**src/rtl/gcd_arbiter.sv**
```systemverilog
`timescale 1ns/1ps
`default_nettype none
// ============================================================================
//  Module      : gcd_arbiter
//  Description : Shares one GCD engine among NREQ requesters. Requests are
//                granted round-robin with one job in flight at a time. The
//                arbiter latches the winner's operands, pulses the engine
//                start, waits for done, then returns the result to the winner
//                with a one-cycle valid pulse.
//  Option      : GCD_ARB_ZERO_BYPASS_EN - when defined, a job with a zero
//                operand is answered directly (x|y) without using the engine.
//  Ports       : clk, clr       clock, synchronous active-high reset
//                req            per-requester request level
//                x_in, y_in     packed operands, requester i at [i*W +: W]
//                gnt            one-hot owner of the current job
//                rsp_vld        one-hot one-cycle result pulse
//                rsp_gcd        result, valid with rsp_vld
//                busy           high whenever the FSM is not idle
//                eng_go         engine start pulse
//                eng_x, eng_y   engine operands (held LAUNCH..WAIT)
//                eng_gcd        engine result
//                eng_done       engine completion pulse
//  Revision    : 1.0 - initial release
// ============================================================================
module gcd_arbiter #(
   parameter int NREQ = 4,
   parameter int W    = 4
) (
   input  logic              clk,
   input  logic              clr,
   input  logic [NREQ-1:0]   req,
   input  logic [NREQ*W-1:0] x_in,
   input  logic [NREQ*W-1:0] y_in,
   output logic [NREQ-1:0]   gnt,
   output logic [NREQ-1:0]   rsp_vld,
   output logic [W-1:0]      rsp_gcd,
   output logic              busy,
   output logic              eng_go,
   output logic [W-1:0]      eng_x,
   output logic [W-1:0]      eng_y,
   input  logic [W-1:0]      eng_gcd,
   input  logic              eng_done
);

   localparam int IW = (NREQ > 1) ? $clog2(NREQ) : 1;

   typedef enum logic [1:0] {
      S_IDLE   = 2'd0,
      S_LAUNCH = 2'd1,
      S_WAIT   = 2'd2,
      S_RESP   = 2'd3
   } state_t;

   state_t          r_state;
   logic [IW-1:0]   r_ptr;
   logic [IW-1:0]   r_idx;

   logic            w_any;
   logic            w_hi_found;
   logic [IW-1:0]   w_hi;
   logic [IW-1:0]   w_lo;
   logic [IW-1:0]   w_win;
   logic [NREQ-1:0] w_win_oh;
   logic [W-1:0]    w_x;
   logic [W-1:0]    w_y;

   // Round-robin pick: the lowest requester at or above the pointer wins;
   // if none, wrap around to the lowest requester overall. The loop runs
   // downward so the last hit written is the lowest index.
   always_comb begin
      w_hi_found = 1'b0;
      w_hi       = '0;
      w_lo       = '0;
      for (int i = NREQ - 1; i >= 0; i--) begin
         if (req[i]) begin
            w_lo = IW'(i);
            if (IW'(i) >= r_ptr) begin
               w_hi_found = 1'b1;
               w_hi       = IW'(i);
            end
         end
      end
   end

   assign w_any    = |req;
   assign w_win    = w_hi_found ? w_hi : w_lo;
   assign w_win_oh = NREQ'(1) << w_win;

   // Winner's operands, selected with constant slices only.
   always_comb begin
      w_x = '0;
      w_y = '0;
      for (int i = 0; i < NREQ; i++) begin
         if (w_win == IW'(i)) begin
            w_x = x_in[i*W +: W];
            w_y = y_in[i*W +: W];
         end
      end
   end

   assign busy = (r_state != S_IDLE);

   always_ff @(posedge clk) begin
      if (clr) begin
         r_state <= S_IDLE;
         r_ptr   <= '0;
         r_idx   <= '0;
         gnt     <= '0;
         rsp_vld <= '0;
         rsp_gcd <= '0;
         eng_go  <= 1'b0;
         eng_x   <= '0;
         eng_y   <= '0;
      end else begin
         // Pulsed outputs default low every cycle.
         eng_go  <= 1'b0;
         rsp_vld <= '0;
         case (r_state)
            S_IDLE: begin
               if (w_any) begin
                  r_idx <= w_win;
                  gnt   <= w_win_oh;
`ifdef GCD_ARB_ZERO_BYPASS_EN
                  // gcd(0,y)=y, gcd(x,0)=x, gcd(0,0)=0: all equal x|y.
                  if ((w_x == '0) || (w_y == '0)) begin
                     rsp_vld <= w_win_oh;
                     rsp_gcd <= w_x | w_y;
                     r_state <= S_RESP;
                  end else
`endif
                  begin
                     eng_go  <= 1'b1;
                     eng_x   <= w_x;
                     eng_y   <= w_y;
                     r_state <= S_LAUNCH;
                  end
               end
            end
            S_LAUNCH: begin
               r_state <= S_WAIT;
            end
            S_WAIT: begin
               // Only a done seen here belongs to the current job.
               if (eng_done) begin
                  eng_x   <= '0;
                  eng_y   <= '0;
                  rsp_vld <= gnt;
                  rsp_gcd <= eng_gcd;
                  r_state <= S_RESP;
               end
            end
            S_RESP: begin
               gnt     <= '0;
               rsp_gcd <= '0;
               r_ptr   <= (r_idx == IW'(NREQ - 1)) ? '0 : r_idx + 1'b1;
               r_state <= S_IDLE;
            end
            default: begin
               r_state <= S_IDLE;
            end
         endcase
      end
   end

endmodule
`default_nettype wire
```
**config.mk**
```make
export PLATFORM = ihp-sg13g2
export DESIGN_NAME = gcd_arbiter
export DESIGN_NICKNAME = d
export VERILOG_FILES = /design/src/rtl/gcd_arbiter.sv
export SDC_FILE = /design/constraint.sdc
export NUM_CORES = 1
export LEC_CHECK = 0
export BUFFER_PORTS_ARGS = -buffer_cell sg13g2_buf_2
export CAP_MARGIN = 15
export CORE_MARGIN = 20
export CORE_UTILIZATION = 54
export DETAILED_ROUTE_END_ITERATION = 8
export PLACE_DENSITY = 0.92
export SYNTH_ARGS = -nofsm -noshare
export SYNTH_HDL_FRONTEND = slang
export SYNTH_SLANG_ARGS = --single-unit
```
**constraint.sdc**
```tcl
create_clock -name clk -period 2.5 [get_ports clk]
set_clock_uncertainty 0.05 [all_clocks]
set_input_delay 0.375 -clock clk [delete_from_list [all_inputs] [get_ports clk]]
set_output_delay 0.375 -clock clk [all_outputs]
set_load 0.005 [all_outputs]
```
==> results of run 1 <==
-- worst paths after layout --
check | start | end | slack, ps | depth (start not counted)
worst max-delay path | req[2] | eng_y[2] | 880 | 8
worst min-delay path | gnt[1] | rsp_vld[1] | 240 | 1
worst max register to register | r_ptr[1] | eng_y[2] | 900 | 7
worst min register to register | gnt[1] | rsp_vld[1] | 240 | 1
-- report_power, final --
group          internal (mW)  switching, mW
clock network         0.0752         0.0890
logic                  0.127          0.138
registers              0.680         0.0289
-- final cells by class --
class / instances / area [sq um] / area share
multi-input combinational: 131 / 1363 / 0.3723
sequential: 27 / 1323 / 0.3614
timing repair buffer: 76 / 667.7 / 0.1824
tie: 27 / 196.0 / 0.05354
clock buffer: 5 / 72.58 / 0.01983
inverter: 5 / 32.66 / 0.008924
clock inverter: 1 / 5.443 / 0.001487
-- kinds of logic (layout without fill, tap and decap cells) --
family	Yosys count	count (layout)	synth area share
XOR/XNOR	2	2	0.01024
flip-flops	27	27	0.4664
AND/OR/NAND/NOR	76	76	0.2745
buffers and inverters	18	87	0.05055
other	1	27	0.002559
AO/OA/AOI/OAI	53	53	0.1957
-- cell usage in the layout, fill, tap and decap left out --
master    count
nor3_1        2
a21o_1        2
inv_1         5
tiehi        27
nor2b_1       5
dfrbpq_1     27
nand4_1       1
or2_1         3
nand2_1       5
nand3_1       2
and2_1       13
a21oi_1      12
inv_4         1
buf_1        12
buf_4         5
nand3b_1     18
a21oi_2       2
nand2b_1      6
a22oi_1       4
a221oi_1      9
o21ai_1      24
nor2_1       10
buf_2        64
nand2b_2      1
xnor2_1       2
nor4_2        1
or3_1         8
nor2_2        1
-- layer usage --
metal   up-vias  share of wire
Metal3       30           0.41
Metal1      817              -
Metal5        -              0
Metal2      669           0.57
Metal4        0          0.019
-- state kept, by name, summed over array words and instances, names as in the netlist --
register and flops:
eng_go 1, gnt 4, eng_x 4, eng_y 4
r_state 2, rsp_vld 4, rsp_gcd 4, r_ptr 2
r_idx 2
-- stage by stage --
| step | cells | setup slack (ps) | hold slack (ps) | area, sq um | utilization |
|---|---|---|---|---|---|
| after floorplan | 203 | 1174 | 222.6 | 3025 | - |
| after global placement | 266 | 758.4 | 226.0 | 3582 | 0.7311 |
| after detailed placement | 266 | 720.9 | 230.4 | 3582 | 0.7311 |
| after CTS | 272 | 925.4 | 248.5 | 3660 | 0.7470 |
| after global routing | 272 | 772.7 | 257.8 | 3660 | 0.7470 |
| final | 272 | 883.0 | 242.1 | 3660 | 0.7470 |
==> flow_metrics.tcl, run 1 <==
set metrics [dict create \
    outcome "finished clean" \
    maxCapViolCount 0 \
    grt.busiest_layer "Metal2" \
    gp_congestion 0.5039 \
    h-tree-depth 2 \
    antenna_found_initial 0 \
    worst-setup-path-type "primary input to register" \
    first_iter_violations 77 \
    die_w_microns 112.5 \
    synth.top_cell.area_share 0.4664 \
    rsz0062_at_grt "no" \
    grt_usage 0.07161 \
    leakage_nw 97.55 \
    path_cells "buf_2 > nor2b_1 > a221oi_1 > buf_1 > buf_1 > nand3b_1 > a221oi_1 > or3_1" \
    ys_ff_latch 27 \
    taps 0 \
    postCtsHoldBufs 0 \
    antenna_cells 0 \
    total_power_mw 1.138 \
    yosys-top-cells-count "27 x dfrbpq_1, 24 x o21ai_1, 18 x nand3b_1, 13 x and2_1, 12 x a21oi_1" \
    cpPeakStageDelay_ps 340 \
    cts_setup_buffers 0 \
    synthTopCellsByArea "dfrbpq_1 47%, nand3b_1 8.1%, o21ai_1 7.7%, a221oi_1 4.6%, and2_1 4.2%" \
    gr-total-overflow 0 \
    metal3_length_mm 2.566 \
    worstSetupStartpointType "primary input" \
    die-height_microns 112.5 \
    fin_crit_sh 0.6468 \
    ys.flop_type "dfrbpq_1" \
    wl_metal2_mm 3.562 \
    core_area_sq_um 4899 \
    cts_tree "done" \
    synth_seq_area_share 0.4664 \
    hpwlAfterDp_mm 5.229 \
    hold_viol_final 0 \
    yosys_warnings 1 \
    vdd_drop_max_uv 2214 \
    syn_inst 177 \
    via_count 1516 \
    worstPathArrival_ps 1640 \
    drc 0 \
    cp.buffers_inverters 3 \
    cp_slowest_cell "a221oi_1" \
    routed-wl-metal4_microns 121 \
    wl_mm 6.250 \
    fin_tns_setup_ps 0 \
    root_buffer "buf_4" \
    cts_resized 0 \
    viasPerCell 5.574 \
    powerDensity_nw_per_um2 311.1 \
    cts_sinks 27 \
    drt-pass1-iter-count 4 \
    hp-class "register to register" \
    synth_cell_types 28 \
    grt_pass1_vias 1491 \
    clkLatencyLatePin_ps 190 \
    dieArea_sq_um 12650 \
    endpoint_kind "register" \
    worst_pin_slew_ps 575.4 \
    netlist_area_sq_um 2836 \
    clock.fmax_mhz 618.4 \
    portBuffers 64 \
    ant_nets 0 \
    nNetsFinal 316 \
    slew_violations 0 \
    cpLargestDelayFamily "buffers and inverters" \
    row_count 18 \
    drv_fanout 0 \
    layout-drive-gt1-share 0.2757 \
    final-setup-viol-count 0 \
    grt_pass1_wl_mm 9.864 \
    avgSynthCellArea_sq_um 16.02 \
    fin_crit_ps 1617 \
    yosysMostFrequentCell "dfrbpq_1" \
    synth_top_area_cell "dfrbpq_1" \
    use_metal2 0.2035 \
    crit_required_ps 2530 \
    cts_buffers 5 \
    grt_use_metal3 0.09723 \
    initial_core_util 0.5789 \
    fillers 231 \
    relSlewSlack 0.7705 \
    syn_to_final_growth_pct 29.05 \
    drt-wirelength-per-cell_microns 22.98 \
    cts_max_path_buffers 2 \
    io_pins 65 \
    crit_fanout 8 \
    metal4_usage 0 \
    grt_max_degree 9 \
    path_clk_slew_ps 40 \
]
(Power assumes the default switching activity.)
==> run 2: changes to the inputs <==
CORE_UTILIZATION = 46   (was 54)
PLACE_DENSITY = 0.84   (was 0.92)
clock period = 1.4 ns   (was 2.5 ns; I/O delays follow)
==> flow_metrics.tcl, run 2 (synthesis gave the netlist of run 1 again) <==
set metrics [dict create \
    cts_buffers 5 \
    syn_to_final_growth_pct 32.50 \
    crit_fanout 6 \
    layout-drive-gt1-share 0.2893 \
    hold_viol_final 0 \
    grt_pass1_vias 1488 \
    leakage_nw 155.7 \
    postCtsHoldBufs 0 \
    slew_violations 0 \
    cts_tree "done" \
    die_w_microns 118.5 \
    root_buffer "buf_4" \
    p_sw_mw 0.4547 \
    place_ws_ps 12.90 \
    io_pins 65 \
    cts_max_path_buffers 2 \
    drc 0 \
    row_count 20 \
    final-setup-viol-count 0 \
    dieArea_sq_um 14050 \
    path_clk_slew_ps 50 \
    p_sw_frac 0.2221 \
    maxCapViolCount 0 \
    fin_crit_ps 1265 \
    final_common_cell "buf_2" \
    crit_required_ps 1430 \
    worstSetupStartpointType "register" \
    cts_setup_buffers 0 \
    die-height_microns 118.5 \
    cts_resized 0 \
    pwr-share-seq 0.617 \
    initial_core_util 0.4794 \
    internal_power_mw 1.593 \
    taps 0 \
    worst_pin_slew_ps 372.5 \
    nNetsFinal 324 \
    h-tree-depth 2 \
    via_count 1479 \
    drt-wirelength-per-cell_microns 22.12 \
    ant_nets 0 \
    endpoint_kind "register" \
    antenna_cells 0 \
    antenna_found_initial 0 \
    rsz0062_at_grt "no" \
    core_area_sq_um 5915 \
    clkLatencyLatePin_ps 200 \
    grt_pass1_wl_mm 9.410 \
    cts_sinks 27 \
    worstPathArrival_ps 1300 \
    hpwlAfterDp_mm 5.209 \
    drt-pass1-iter-count 4 \
    hp-class "primary input to register" \
    relSlewSlack 0.8514 \
    drv_fanout 0 \
    combPwrFrac 0.239 \
    fin_crit_sh 0.9036 \
    viasPerCell 5.282 \
    gp_congestion 0.5188 \
    wl_mm 6.193 \
    first_iter_violations 100 \
    post-route-worst-setup-slack_ps 135.0 \
    vdd_drop_max_uv 3247 \
    clock.fmax_mhz 790.5 \
    outcome "finished clean" \
    final_cell_mix "68 x buf_2, 27 x dfrbpq_1, 27 x tiehi" \
    clockPowerShare 0.144 \
    portBuffers 64 \
    fillers 308 \
    grt_usage 0.06103 \
    worst-setup-path-type "register to register" \
    powerDensity_nw_per_um2 544.9 \
    grt_max_degree 9 \
    total_power_mw 2.048 \
    fin_tns_setup_ps 0 \
    gr-total-overflow 0 \
]
run 2: cell count changes in the layout (fill, tap and decap cells not counted), sizes merged:
cell,previous run,this run
buf,81,89
run 2: final cells by class:
cell class / instances / area, sq um / share of cell area
timing repair buffer: 84 / 765.7 / 0.2038
sequential: 27 / 1323 / 0.3520
multi-input combinational: 131 / 1363 / 0.3626
tie: 27 / 196.0 / 0.05215
clock inverter: 1 / 5.443 / 0.001449
clock buffer: 5 / 72.58 / 0.01931
inverter: 5 / 32.66 / 0.008691
run 2: power groups by stage:
stage          clock (mW)  combinational [mW]  sequential, mW
6_report            0.295               0.489            1.26
5_1_grt             0.331               0.545            1.27
4_1_cts             0.307               0.495            1.27
3_5_place_dp            0               0.493            1.28
3_3_place_gp            0               0.488            1.28
2_1_floorplan           0               0.297            1.27
run 2: worst paths after layout:
check / startpoint / end / slack (ps) / cells past startpoint
worst max register to register: r_state[0] / eng_x[1] / 140 / 8
worst min-delay path: clr / r_ptr[1] / 120 / 2
worst max-delay path: r_state[0] / eng_x[1] / 140 / 8
worst min register to register: gnt[2] / rsp_vld[2] / 240 / 1
run 2: worst max-delay path, stage by stage, from the launching register on:
cell      delay (ps)
dfrbpq_1         220
or2_1            160
nor2_2           130
nand2b_2          90
inv_4             40
nand4_1          120
buf_1            150
a21oi_1           90
or3_1             90
run 2: metrics by stage:
step,instances,utilization,instance area [sq um],hold WS (ps)
CTS,280,0.6353,3758,118.1
global route,280,0.6353,3758,119.7
detailed placement,274,0.6221,3680,230.5
global placement,274,0.6221,3680,224.6
finish,280,0.6353,3758,123.5
floorplan,203,-,3025,222.6
run 2: metal layers:
layer | vias up | wire [microns] | GRT usage
Metal1 | 830 | - | -
Metal2 | 624 | 3529 | 0.1658
Metal3 | 25 | 2552 | 0.08856
Metal4 | 0 | 111 | 0
Metal5 | - | 0 | 0
==> run 3: changes to the inputs <==
CORE_UTILIZATION = 54   (was 46)
PLACE_DENSITY = 0.92   (was 0.84)
clock period = 1.5 ns   (was 1.4 ns; I/O delays follow)
==> flow_metrics.tcl, run 3 (synthesis gave the netlist of run 1 again) <==
set metrics [dict create \
    outcome "finished clean" \
    final_cell_mix "68 x buf_2, 27 x dfrbpq_1, 27 x tiehi" \
    antenna_found_initial 0 \
    die-height_microns 112.5 \
    taps 0 \
    postCtsHoldBufs 0 \
    rsz0062_at_grt "no" \
    grt_pass1_vias 1533 \
    antenna_cells 0 \
    io_pins 65 \
    path_clk_slew_ps 50 \
    cts_tree "done" \
    crit_fanout 8 \
    total_power_mw 1.917 \
    worstRegToRegCells 7 \
    hp-class "primary input to register" \
    initial_core_util 0.5789 \
    via_count 1544 \
    final_common_cell "buf_2" \
    cp-startpoint "r_ptr[1]" \
    die_w_microns 112.5 \
    layout-drive-gt1-share 0.2832 \
    grt_pass1_wl_mm 10.09 \
    grt_usage 0.07360 \
    clock.fmax_mhz 719.0 \
    r2r-start "r_ptr[1]" \
    cts_buffers 5 \
    vdd_drop_max_uv 4912 \
    holdCritStartpoint "clr" \
    drc 0 \
    dieArea_sq_um 12650 \
    gp_congestion 0.5090 \
    gr-total-overflow 0 \
    leakage_nw 91.90 \
    portBuffers 64 \
    post-route-util 0.7589 \
    fin_crit_ps 1391 \
    hpwlAfterDp_mm 5.712 \
    viasPerCell 5.534 \
    endpoint_kind "register" \
    wl_mm 6.697 \
    h-tree-depth 2 \
    drv_fanout 0 \
    worstPathArrival_ps 1420 \
    holdWs_ps 135.9 \
    cts_sinks 27 \
    hold_viol_final 0 \
    root_buffer "buf_4" \
    syn_to_final_growth_pct 31.09 \
    crit_end "eng_x[0]" \
    drt-wirelength-per-cell_microns 24.00 \
    worst-setup-path-type "register to register" \
    placed_cell_area_sq_um 3638 \
    slew_violations 0 \
    fin_crit_sh 0.9272 \
    post-route-worst-setup-slack_ps 109.2 \
    cts_max_path_buffers 2 \
    powerDensity_nw_per_um2 515.7 \
    crit_required_ps 1530 \
    place_inst 273 \
    row_count 18 \
    final-setup-viol-count 0 \
    fin_area_sq_um 3718 \
    core_area_sq_um 4899 \
    rrSetupSlack_ps 110 \
    fin_tns_setup_ps 0 \
    drt-pass1-iter-count 4 \
    clkLatencyLatePin_ps 190 \
    place_ws_ps 51.64 \
    reg2reg_to "eng_x[0]" \
    relSlewSlack 0.8432 \
    ant_nets 0 \
    nNetsFinal 323 \
    worstSetupStartpointType "register" \
    maxCapViolCount 0 \
    first_iter_violations 62 \
    stdcell_count 279 \
    worst_pin_slew_ps 393.1 \
    grt_max_degree 9 \
]
[run 3: cell count changes in the layout (fill, tap and decap cells not counted), sizes merged]
| cell | change |
|---|---|
| buf | -1 |
[run 3: power breakdown]
| part | internal, mW | switching [mW] |
|---|---|---|
| registers | 1.13 | 0.0474 |
| logic | 0.220 | 0.244 |
| clock network | 0.125 | 0.147 |
[run 3: worst min path at each step]
stage	end	slack (ps)	depth (start not counted)
floorplan	rsp_vld[3]	220	1
global placement	rsp_vld[3]	220	1
detailed placement	rsp_vld[3]	230	1
CTS	gnt[2]	130	2
global route	gnt[2]	130	2
finish	gnt[2]	140	2
[run 3: worst max-delay path, cell delays in order (launching register included)]
cell      delay (ps)
dfrbpq_1         250
nand2_1           80
a221oi_1         210
buf_2            170
buf_1            160
o21ai_1           90
a221oi_1         160
or3_1            110
[run 3: what timing repair did]
action | CTS | global route
setup buffers | 0 | 0
gates resized for setup | 0 | 1
setup endpoints to repair | 0 | 1
[run 3: area by class of cell]
class,instances,area (sq um)
clock buffers,5,72.58
clock inverters,1,5.443
fillers,244,1181
inverters,5,32.66
multi-input cells,131,1363
flip-flops and latches,27,1323
tie cells,27,196.0
repair buffers,83,725.8
[run 3: layer usage]
layer	routed length [microns]	track usage	vias to the layer above
Metal5	0	0	-
Metal4	118	0	0
Metal3	2554	0.09867	26
Metal2	4024	0.2108	691
Metal1	-	-	827
